## config.mk

```make
export PLATFORM = asap7
export DESIGN_NAME = move_walker
export DESIGN_NICKNAME = d
export VERILOG_FILES = /design/src/rtl/move_walker_pkg.sv /design/src/rtl/move_walker.sv
export SDC_FILE = /design/constraint.sdc
export NUM_CORES = 1
export LEC_CHECK = 0
export BUFFER_PORTS_ARGS = -buffer_cell BUFx2_ASAP7_75t_R
export CAP_MARGIN = 20
export CORE_MARGIN = 0.5
export CORE_UTILIZATION = 46
export CORNER = TC
export DETAILED_ROUTE_END_ITERATION = 6
export GPL_TIMING_DRIVEN = 0
export PLACE_DENSITY = 0.76
export SLEW_MARGIN = 25
export SYNTH_ARGS = -nofsm -noshare
export SYNTH_HDL_FRONTEND = slang
export SYNTH_SLANG_ARGS = --single-unit
```

## constraint.sdc

```tcl
# times in ps, capacitances in fF
create_clock -name clk -period 380 [get_ports clk]
set_clock_uncertainty 20 [all_clocks]
set_input_delay 57 -clock clk [delete_from_list [all_inputs] [get_ports clk]]
set_output_delay 57 -clock clk [all_outputs]
set_load 10 [all_outputs]
```

## src/rtl/move_walker_pkg.sv

```systemverilog
// Shared types and bounds for the move-list walker.
// Board constants mirror the vchess.vh values so the walker builds standalone.
package move_walker_pkg;

    localparam int PIECE_BITS        = 4;
    localparam int MAX_POSITIONS_DEF = 256;
    localparam logic [PIECE_BITS-1:0] EMPTY_POSN = '0;

    localparam int READ_LATENCY_MAX = 7;
    localparam int CLEAR_WAIT_MIN   = 1;
    localparam int CLEAR_WAIT_MAX   = 15;
    localparam int WAIT_W           = 4;

    typedef enum logic [2:0] {
        ST_IDLE,
        ST_FETCH,
        ST_PRESENT,
        ST_CLEAR,
        ST_HOLD
    } state_e;

endpackage

```

## src/rtl/move_walker.sv

```systemverilog
// Walks the all_moves RAM one index at a time and streams each move out on a
// valid/ready handshake, with emit limit, abort and a clear/hold tail.
module move_walker
    import move_walker_pkg::*;
#(
    parameter int PIECE_WIDTH        = PIECE_BITS,
    parameter int SIDE_WIDTH         = PIECE_WIDTH * 8,
    parameter int BOARD_WIDTH        = PIECE_WIDTH * 64,
    parameter int MAX_POSITIONS      = MAX_POSITIONS_DEF,
    parameter int MAX_POSITIONS_LOG2 = $clog2(MAX_POSITIONS),
    parameter int READ_LATENCY       = 1,
    parameter int CLEAR_WAIT         = 1
) (
    input  logic                          clk,
    input  logic                          reset,
    input  logic                          moves_ready,
    input  logic [MAX_POSITIONS_LOG2-1:0] move_count,
    output logic [MAX_POSITIONS_LOG2-1:0] move_index,
    output logic                          clear_moves,
    input  logic [BOARD_WIDTH-1:0]        board_in,
    input  logic                          white_to_move_in,
    input  logic [3:0]                    castle_mask_in,
    input  logic [3:0]                    en_passant_col_in,
    input  logic [MAX_POSITIONS_LOG2:0]   max_emit,
    input  logic                          abort,
    output logic                          out_valid,
    input  logic                          out_ready,
    output logic [BOARD_WIDTH-1:0]        board_out,
    output logic                          white_to_move_out,
    output logic [3:0]                    castle_mask_out,
    output logic [3:0]                    en_passant_col_out,
    output logic [MAX_POSITIONS_LOG2-1:0] out_index,
    output logic                          out_last,
    output logic [MAX_POSITIONS_LOG2:0]   emitted,
    output logic                          busy,
    output logic                          done
);

    localparam int IW = MAX_POSITIONS_LOG2;
    localparam logic [BOARD_WIDTH-1:0] EMPTY_BOARD = {64{EMPTY_POSN}};
    localparam logic [WAIT_W-1:0]      RL_LOAD     = WAIT_W'(READ_LATENCY);
    localparam logic [WAIT_W-1:0]      CW_LOAD     = WAIT_W'(CLEAR_WAIT - 1);
    localparam logic [IW:0]            ONE_W       = 1;
    localparam logic [IW-1:0]          ONE_I       = 1;

    state_e                  state_q, state_d;
    logic [WAIT_W-1:0]       wait_q, wait_d;
    logic [IW-1:0]           cnt_q, cnt_d;
    logic [IW:0]             lim_q, lim_d;
    logic [IW:0]             emitted_q, emitted_d;
    logic [IW-1:0]           move_index_q, move_index_d;
    logic [IW-1:0]           out_index_q, out_index_d;
    logic                    out_valid_q, out_valid_d;
    logic                    out_last_q, out_last_d;
    logic [BOARD_WIDTH-1:0]  board_q, board_d;
    logic                    wtm_q, wtm_d;
    logic [3:0]              castle_q, castle_d;
    logic [3:0]              ep_q, ep_d;

    // Widened by one bit so a count of MAX_POSITIONS-1 never wraps.
    logic [IW:0] idx_p1, emit_p1;
    assign idx_p1  = {1'b0, move_index_q} + ONE_W;
    assign emit_p1 = emitted_q + ONE_W;

    always_comb begin
        state_d      = state_q;
        wait_d       = wait_q;
        cnt_d        = cnt_q;
        lim_d        = lim_q;
        emitted_d    = emitted_q;
        move_index_d = move_index_q;
        out_index_d  = out_index_q;
        out_valid_d  = out_valid_q;
        out_last_d   = out_last_q;
        board_d      = board_q;
        wtm_d        = wtm_q;
        castle_d     = castle_q;
        ep_d         = ep_q;
        clear_moves  = 1'b0;
        done         = 1'b0;
        case (state_q)
            ST_IDLE: begin
                move_index_d = '0;
                if (moves_ready) begin
                    cnt_d     = move_count;
                    lim_d     = max_emit;
                    emitted_d = '0;
                    if (move_count == '0) begin
                        state_d = ST_CLEAR;
                    end else begin
                        wait_d  = RL_LOAD;
                        state_d = ST_FETCH;
                    end
                end
            end
            ST_FETCH: begin
                if (abort) begin
                    state_d = ST_CLEAR;
                end else if (wait_q != '0) begin
                    wait_d = wait_q - 1'b1;
                end else begin
                    board_d     = board_in;
                    wtm_d       = white_to_move_in;
                    castle_d    = castle_mask_in;
                    ep_d        = en_passant_col_in;
                    out_index_d = move_index_q;
                    out_last_d  = (idx_p1 >= {1'b0, cnt_q}) ||
                                  ((lim_q != '0) && (emit_p1 >= lim_q));
                    out_valid_d = 1'b1;
                    state_d     = ST_PRESENT;
                end
            end
            ST_PRESENT: begin
                // An accept on the abort edge still counts.
                if (out_valid_q && out_ready) begin
                    emitted_d   = emit_p1;
                    out_valid_d = 1'b0;
                    if (out_last_q || abort) begin
                        state_d = ST_CLEAR;
                    end else begin
                        move_index_d = move_index_q + ONE_I;
                        wait_d       = RL_LOAD;
                        state_d      = ST_FETCH;
                    end
                end else if (abort) begin
                    out_valid_d = 1'b0;
                    state_d     = ST_CLEAR;
                end
            end
            ST_CLEAR: begin
                clear_moves  = 1'b1;
                move_index_d = '0;
                wait_d       = CW_LOAD;
                state_d      = ST_HOLD;
            end
            ST_HOLD: begin
                if (wait_q != '0) begin
                    wait_d = wait_q - 1'b1;
                end else begin
                    done    = 1'b1;
                    state_d = ST_IDLE;
                end
            end
            default: state_d = ST_IDLE;
        endcase
    end

    always_ff @(posedge clk) begin
        if (reset) begin
            state_q      <= ST_IDLE;
            wait_q       <= '0;
            cnt_q        <= '0;
            lim_q        <= '0;
            emitted_q    <= '0;
            move_index_q <= '0;
            out_index_q  <= '0;
            out_valid_q  <= 1'b0;
            out_last_q   <= 1'b0;
            board_q      <= EMPTY_BOARD;
            wtm_q        <= 1'b0;
            castle_q     <= '0;
            ep_q         <= '0;
        end else begin
            state_q      <= state_d;
            wait_q       <= wait_d;
            cnt_q        <= cnt_d;
            lim_q        <= lim_d;
            emitted_q    <= emitted_d;
            move_index_q <= move_index_d;
            out_index_q  <= out_index_d;
            out_valid_q  <= out_valid_d;
            out_last_q   <= out_last_d;
            board_q      <= board_d;
            wtm_q        <= wtm_d;
            castle_q     <= castle_d;
            ep_q         <= ep_d;
        end
    end

    assign move_index         = move_index_q;
    assign out_valid          = out_valid_q;
    assign out_last           = out_last_q;
    assign out_index          = out_index_q;
    assign board_out          = board_q;
    assign white_to_move_out  = wtm_q;
    assign castle_mask_out    = castle_q;
    assign en_passant_col_out = ep_q;
    assign emitted            = emitted_q;
    assign busy               = (state_q != ST_IDLE);

endmodule

```

==> results of run 1 <==
-- kinds of logic (layout without fill, tap and decap cells) --
logic type | after synthesis | after routing | share of synthesized area
xor+xnor | 9 | 9 | 0.00745
compound gates | 385 | 385 | 0.229
buf+inv | 421 | 1390 | 0.112
fa+ha+maj | 1 | 1 | 0.000677
flops | 316 | 316 | 0.476
simple gates | 385 | 385 | 0.175
-- cells in the mapped netlist --
cell type,instances,area (sq um)
DFFHQNx1,316,92.1
INVx1,311,13.6
OA211x2,298,34.8
OR2x2,273,23.9
BUFx2,107,7.80
NAND2x1,38,3.32
OA21x2,26,2.65
AO21x1,25,2.19
OR3x1,18,1.57
AND3x1,14,1.22
AND2x2,13,1.14
NOR2x1,12,1.05
AOI21x1,11,1.28
XNOR2x2,9,1.44
AND4x1,6,0.612
AO32x1,6,0.700
OR4x1,6,0.612
OAI22x1,5,0.729
AO221x1,4,0.583
OR5x1,4,0.467
OA22x2,3,0.437
OAI21x1,3,0.350
AO22x1,2,0.262
AOI211x1,2,0.350
BUFx3,2,0.175
BUFx6f,1,0.146
MAJx2,1,0.131
OR3x2,1,0.102
-- per-stage QoR --
stage	area (sq um)	std cells
global placement	240	2247
floorplan	194	1517
global route	273	2636
detailed placement	240	2247
CTS	271	2618
finish	273	2636
-- cell type report --
| cell class | instances | area (sq um) |
|---|---|---|
| plain buffers | 110 | 8.38 |
| clock inverters | 2 | 0.146 |
| flip-flops and latches | 316 | 92.2 |
| repair buffers | 915 | 66.8 |
| fillers | 1906 | 141 |
| well taps | 150 | 4.37 |
| multi-input cells | 780 | 79.9 |
| inverters | 311 | 13.6 |
| clock buffers | 52 | 7.58 |
-- sequential cells by signal, indices dropped and copies added, names as in the netlist --
signal	flops
cnt_q	8
en_passant_col_out	4
out_valid	1
white_to_move_out	1
out_index	8
move_index	8
board_out	256
state_q	3
out_last	1
emitted	9
lim_q	9
castle_mask_out	4
wait_q	4
-- per-layer routing --
metal  up-vias  wire length [um]  GRT usage
M1        6837                 -          -
M2        8982              1930      0.318
M3        1562              2680      0.291
M4         416               844     0.0566
M5           2               316     0.0434
M6           2                 0   0.000138
M7           -                 4   0.000979
-- how the worst max path moves through the flow --
stage               slack [ps]       start              to
CTS                        0.4  emitted[1]        out_last
global placement           -14   wait_q[0]  board_out[243]
finish                       8   wait_q[1]   board_out[49]
global route                -1   wait_q[1]  board_out[137]
floorplan                   10  emitted[4]        out_last
detailed placement         -15   wait_q[0]  board_out[243]
-- power by group through the flow --
stage	combinational [mW]	clock, mW	sequential (mW)
4_1_cts	2.22	0.708	1.54
3_5_place_dp	2.14	0	1.58
3_3_place_gp	2.13	0	1.58
2_1_floorplan	1.71	0	1.57
5_1_grt	2.31	0.739	1.55
6_report	2.25	0.704	1.54
-- worst reg2reg max path: cells and delay by family, from the launching register on --
| kind | cells | stage delay, ps |
|---|---|---|
| AOI/OAI and AO/OA | 1 | 35 |
| buffers and inverters | 4 | 115 |
| DFF | 1 | 67 |
| and+or+nand+nor | 3 | 127 |
-- timing repair --
action	in CTS	in global routing
hold buffers	315	14
hold endpoints to repair	290	14
setup endpoints to repair	241	241
setup buffers	2	4
resized for setup	10	8
pin swaps	1	2
gates cloned	0	0
==> metrics, run 1 <==
switching share of power 0.417; fmax 2690 MHz; Synth Instances 1517; status finished clean; Post-DRT Antenna Nets 0; Tcrit/Tclk final 0.979; first-pass GRT wire length 8600 um; Period minus WS final 372 ps; worst relative slew slack 0.786; Switching Power 1.88 mW; CTS clock-pin slew for the worst setup and hold paths 15 ps; Crit path max-delay family simple AND/OR/NAND/NOR gates; Layout Utilization 0.659; share of cells above drive strength 1 0.687; std cell rows 75; critical path arrival 441 ps; hold path start board_in[8]; PD cells 16500 mW/mm^2; CP Cell Sequence AND4x2 > INVx1 > OR5x1 > BUFx2 > BUFx6f > BUFx2 > OR2x2 > OA211x2; commonest non-fill, non-tap cells in the layout BUFx2, DFFHQNx1, INVx1; CP max FO 10; IR Drop Worst-Case VDD 5.82 mV; Post-DP HPWL 4160 um; Flop pwr share 0.343; routed vias 17801; Comb power frac 0.500; crit start category flip-flop; Clk network pwr share 0.156; die height 21.5 um; FF-to-FF End board_out[49]; Reg-to-Reg Start wait_q[1]; Starting Density 0.467; Register-to-Register Path Depth 8; final setup violating endpoints 0; Mapped Nets 1804; WP buf/inv 4; I/O pin count 582; number of buffers created by CTS 38; pin count of the biggest net entering global routing 12; critical path class reg2reg; LEAKAGE 283 nW; Sink Count 316; most common cell after layout, fill and taps aside BUFx2; FF+latch count, synth 316; CTS tree built; worst hold endpoint board_out[8]; area grow syn2layout 40.9%; setup slack after placement -15.4 ps; max incr delay on CP 67 ps; Antenna diodes 0; P_int 2.62 mW; Final Hold Slack 7.76 ps; NumNets Final 2759; Setup WS post-layout 7.87 ps; Final Hold Vio Count 0; Hold Path Class in2reg; detail-routed net length per standard cell 2.19 um; gpl congestion 0.602; Seq/Total Area, Yosys 0.476; setup TNS 0 ps; root buffer cell BUFx4; # DRC 0; logic depth of the worst setup path including buffers 8; GRT Util Overall 0.145; Avg Vias per Cell 6.75; Horiz. Die Dim 21.5 um; crit end category flip-flop; Distinct cells, synth 28; worst hold stages 4; first drt pass iteration count 7; Initial DRC Count 478; clk buf depth 3; Slowest-stage cell, CP DFFHQNx1; gr ovfl total 0; H-Tree Depth 2; R2R setup slack 8 ps; most frequent CP cell BUFx2; core box area 414 sq um; count of buffers from port buffering 580; final-report max-slew violation count 0; total wire length 5780 um; vias in the first global route 16760; Max Cap Viol 0; Yosys warning total 1; Worst-Margin Slew 68.4 ps; clock latency at the later pin of the worst-skew pair 97 ps; die area 463 sq um; WP data required 449 ps; Cell Area, Synth 194 sq um; Synth Area per Inst 0.128 sq um; Design Power 4.50 mW
Power figures use the tool's default switching activity.
==> run 2, diff against run 1 <==
--- a/config.mk
+++ b/config.mk
@@ -7,7 +7,6 @@
 export LEC_CHECK = 0
 export BUFFER_PORTS_ARGS = -buffer_cell BUFx2_ASAP7_75t_R
 export CAP_MARGIN = 20
-export CORE_MARGIN = 0.5
 export CORE_UTILIZATION = 46
 export CORNER = TC
 export DETAILED_ROUTE_END_ITERATION = 6
==> constraint.sdc (replaced) <==
# times in ps, capacitances in fF
create_clock -name clk -period 380 [get_ports clk]
set_clock_uncertainty 20 [all_clocks]
set_input_delay 57 -clock clk [delete_from_list [all_inputs] [get_ports clk]]
set_output_delay 57 -clock clk [all_outputs]
set_load 2 [all_outputs]
==> run 2 against run 1 <==
Flip-flop and latch count did not move. Register-to-register slack about the same. Routed wire length increased by 18%. Sequential share of layout area down 2.0 points. Setup slack gained 1.1 ps. Design area increased by 6.2%. Global-route usage is 0.36 points lower. Core utilization is 4.1 points higher. Critical path depth is 1 higher. Count of clock-buffer cells in the layout rose by 14. Combinational power down 28%. Sequential power about the same. Largest power group unchanged.
==> metrics, run 2 (synthesis gave the netlist of run 1 again) <==
first drt pass iteration count 4; gr ovfl total 0; critical path arrival 446 ps; fmax 2700 MHz; detail-routed net length per standard cell 2.40 um; CP max FO 8; Period minus WS final 371 ps; Sink Count 316; core box area 414 sq um; std cell rows 75; Design Power 4.04 mW; Comb power frac 0.401; clock latency at the later pin of the worst-skew pair 101 ps; gpl congestion 0.583; Horiz. Die Dim 22.5 um; share of cells above drive strength 1 0.711; number of flip-flops in the largest register 256; Switching Power 1.27 mW; R2R setup slack 9 ps; Post-DRT Antenna Nets 0; placed insts 2247; Post-DP HPWL 4490 um; status finished clean; WP data required 454 ps; setup TNS 0 ps; commonest non-fill, non-tap cells in the layout BUFx2, DFFHQNx1, INVx1; I/O pin count 582; GRT Util Overall 0.141; vias in the first global route 17072; Final Hold Vio Count 0; Flop pwr share 0.383; total wire length 6840 um; IR Drop Worst-Case VDD 5.84 mV; routed vias 19544; first-pass GRT wire length 9160 um; switching share of power 0.314; CTS tree built; root buffer cell BUFx4; final setup violating endpoints 0; crit end category flip-flop; worst relative slew slack 0.767; Max Cap Viol 0; PD cells 13900 mW/mm^2; most common cell after layout, fill and taps aside BUFx2; Clk network pwr share 0.216; final-report max-slew violation count 0; Antenna diodes 0; unrepaired setup endpoints after global routing false; area grow syn2layout 49.7%; number of buffers created by CTS 39; LEAKAGE 300 nW; Starting Density 0.467; # DRC 0; P_int 2.77 mW; die height 22.5 um; pin count of the biggest net entering global routing 12; critical path class reg2reg; Worst-Margin Slew 74.5 ps; Hold Path Class in2reg; NumNets Final 2958; Tcrit/Tclk final 0.976; die area 507 sq um; count of buffers from port buffering 580; Avg Vias per Cell 6.86; Post-Layout Cell Count 2848; clk buf depth 3; CTS clock-pin slew for the worst setup and hold paths 16 ps; Initial DRC Count 356; crit start category flip-flop; H-Tree Depth 2
run 2: cell count changes in the layout (fill, tap and decap cells not counted), sizes merged:
cell	change
BUF	+212
run 2: power by group through the flow:
| stage | sequential, mW | clock [mW] | combinational, mW |
|---|---|---|---|
| after floorplan | 1.57 | 0 | 1.03 |
| after global placement | 1.58 | 0 | 1.45 |
| after detailed placement | 1.58 | 0 | 1.46 |
| after CTS | 1.54 | 0.873 | 1.54 |
| after global routing | 1.56 | 0.909 | 1.68 |
| final | 1.55 | 0.875 | 1.62 |
run 2: layout make-up:
type	count	area, sq um
fillers	1639	124
flip-flops and latches	316	92.2
repair buffers	1113	81.2
multi-input cells	780	79.9
inverters	311	13.6
clock buffers	66	10.3
plain buffers	110	8.34
well taps	150	4.37
clock inverters	2	0.146
run 2: path summary, 6_finish.rpt:
check / depth (start not counted) / endpoint / startpoint
worst min-delay path: 4 / board_out[164] / board_in[164]
worst max register to register: 9 / out_last / emitted[1]
worst max-delay path: 9 / out_last / emitted[1]
worst min register to register: 2 / wait_q[3] / wait_q[3]
run 2: per-stage QoR:
| step | cell area [sq um] | setup slack [ps] | hold slack (ps) | util |
|---|---|---|---|---|
| floorplan | 194 | 9.56 | 38.7 | - |
| global placement | 240 | -14.2 | 41.5 | 0.580 |
| finish | 290 | 8.95 | 7.76 | 0.700 |
| global route | 290 | 2.75 | -0.858 | 0.700 |
| CTS | 274 | 1.81 | 0.132 | 0.662 |
| detailed placement | 240 | -15.3 | 40.5 | 0.580 |
run 2: repair_timing:
item                                    in CTS  in global routing
endpoints found under the setup margin     240                231
hold endpoints to repair                   290                213
resized for setup                            5                  7
setup buffers                                4                  1
pin swaps                                    1                  0
cloned                                       0                  0
hold buffers                               315                213
run 2: worst max-delay path: stages (launching register included):
cell and delay, ps:
DFFHQNx1 53, BUFx6f 25, OR5x1 42, BUFx3 26, OR3x2 36, OA211x2 38
OA21x2 26, OA211x2 37, OR3x1 30, AO32x1 31
run 2: layer usage:
| metal | GRT usage | up-vias | wire (um) |
|---|---|---|---|
| M1 | - | 7248 | - |
| M2 | 0.289 | 9974 | 2100 |
| M3 | 0.289 | 1895 | 3340 |
| M4 | 0.0662 | 421 | 1020 |
| M5 | 0.0468 | 4 | 382 |
| M6 | 0 | 2 | 0 |
| M7 | 0 | - | 3 |
==> run 3, diff against run 2 <==
--- a/config.mk
+++ b/config.mk
@@ -7,6 +7,7 @@
 export LEC_CHECK = 0
 export BUFFER_PORTS_ARGS = -buffer_cell BUFx2_ASAP7_75t_R
 export CAP_MARGIN = 20
+export CORE_ASPECT_RATIO = 1.4
 export CORE_UTILIZATION = 46
 export CORNER = TC
 export DETAILED_ROUTE_END_ITERATION = 6
==> run 3 against run 2 <==
Flip-flop and latch count did not move. Die area up 0.24%. Count of clock-buffer cells in the layout fell by 43. Sequential share of layout area up 4.5 points. Critical endpoint is now board_out[48].
==> metrics, run 3 (synthesis gave the netlist of run 1 again) <==
status finished clean; worst hold stages 3; Starting Density 0.467; final setup violating endpoints 0; share of cells above drive strength 1 0.646; Switching Power 1.18 mW; routed vias 16275; core box area 415 sq um; IR Drop Worst-Case VDD 4.90 mV; pin count of the biggest net entering global routing 27; most common cell after layout, fill and taps aside BUFx2; first-pass GRT wire length 8360 um; Post-DP Area 241 sq um; crit start category flip-flop; CP max FO 10; # DRC 0; Antenna diodes 0; I/O pin count 582; count of buffers from port buffering 580; CTS tree built; Comb power frac 0.403; clk buf depth 3; Final Hold Vio Count 0; Sink Count 316; vias in the first global route 15167; Register-to-Register Path Depth 8; GRT Util Overall 0.130; detail-routed net length per standard cell 2.39 um; # fillers 2158; Max Cap Viol 0; Avg Vias per Cell 6.83; PD cells 14600 mW/mm^2; Design Power 3.70 mW; Post-DP HPWL 4520 um; std cell rows 89; Horiz. Die Dim 19.3 um; CTS clock-pin slew for the worst setup and hold paths 21 ps; Flop pwr share 0.416; critical path arrival 430 ps; commonest non-fill, non-tap cells in the layout BUFx2, DFFHQNx1, INVx1; total wire length 5700 um; clock latency at the later pin of the worst-skew pair 87 ps; area grow syn2layout 31.0%; LEAKAGE 265 nW; WP data required 436 ps; Register Area 92.2 sq um; H-Tree Depth 1; final-report max-slew violation count 0; fmax 2680 MHz; root buffer cell BUFx8; die area 508 sq um; P_int 2.52 mW; unrepaired setup endpoints after global routing true; gr ovfl total 0; critical path class reg2reg; worst relative slew slack 0.778; switching share of power 0.319; design area 254 sq um; Hold Path Class in2reg; Initial DRC Count 400; Clk network pwr share 0.181; footprint of the multi-input gates 79.9 sq um; first drt pass iteration count 7; NumNets Final 2483; crit end category flip-flop; Worst-Margin Slew 71.1 ps; Tcrit/Tclk final 0.983; gpl congestion 0.620; number of flip-flops in the largest register 256; die height 26.3 um; number of buffers created by CTS 17; Period minus WS final 373 ps; Post-DRT Antenna Nets 0
## run 3: final timing paths
check,startpoint,end,slack [ps]
min,board_in[143],board_out[143],3
max reg2reg,wait_q[2],board_out[48],7
max,wait_q[2],board_out[48],7
min reg2reg,wait_q[3],wait_q[3],43
## run 3: layout make-up
type	count	share of cell area
Multi-Input combinational cell	780	0.315
Tap cell	178	0.0205
Buffer	110	0.0327
Timing Repair Buffer	660	0.190
Inverter	311	0.0536
Clock buffer	23	0.0227
Sequential cell	316	0.363
Clock inverter	5	0.00281
## run 3: metrics by stage
stage               utilization  TNS, ps  worst slack [ps]  instances  hold WS [ps]
floorplan                     -        0              9.56       1517          38.7
global placement          0.581    -1582             -11.3       2275          41.3
detailed placement        0.581    -1811             -12.1       2275          40.8
CTS                       0.606        0              6.53       2356        0.0252
global route              0.611     -116             -4.43       2383       0.00498
finish                    0.611        0              6.62       2383          2.51
## run 3: power by group through the flow
stage / registers (mW) / clock network [mW] / logic (mW)
detailed placement: 1.58 / 0 / 1.46
global placement: 1.58 / 0 / 1.45
finish: 1.54 / 0.667 / 1.49
floorplan: 1.57 / 0 / 1.03
CTS: 1.54 / 0.669 / 1.48
global route: 1.55 / 0.694 / 1.56
## run 3: worst max-delay path, cell delays in order (launching register included)
cell      delay [ps]
DFFHQNx1          61
AND4x2            48
INVx1             13
OR5x1             46
BUFx2             32
BUFx3             35
BUFx2             37
OR2x2             29
OA211x2           35
## run 3: per-layer routing
metal  part of all wire  vias to the layer above  routed length [um]  track usage
M3                 0.46                     1286                2620        0.258
M7              0.00088                        -                   5            0
M6                    0                        4                   0            0
M4                 0.14                      354                 825       0.0568
M1                    -                     6280                   -            -
M5                0.074                        6                 424       0.0621
M2                 0.32                     8345                1830        0.260
## run 3: repair_timing
action / in CTS / in global routing
endpoints found under the setup margin: 240 / 228
endpoints found under the hold margin: 34 / 26
gates resized for setup: 5 / 10
hold buffers: 49 / 26
setup buffers: 4 / 1
pin swaps: 1 / 0
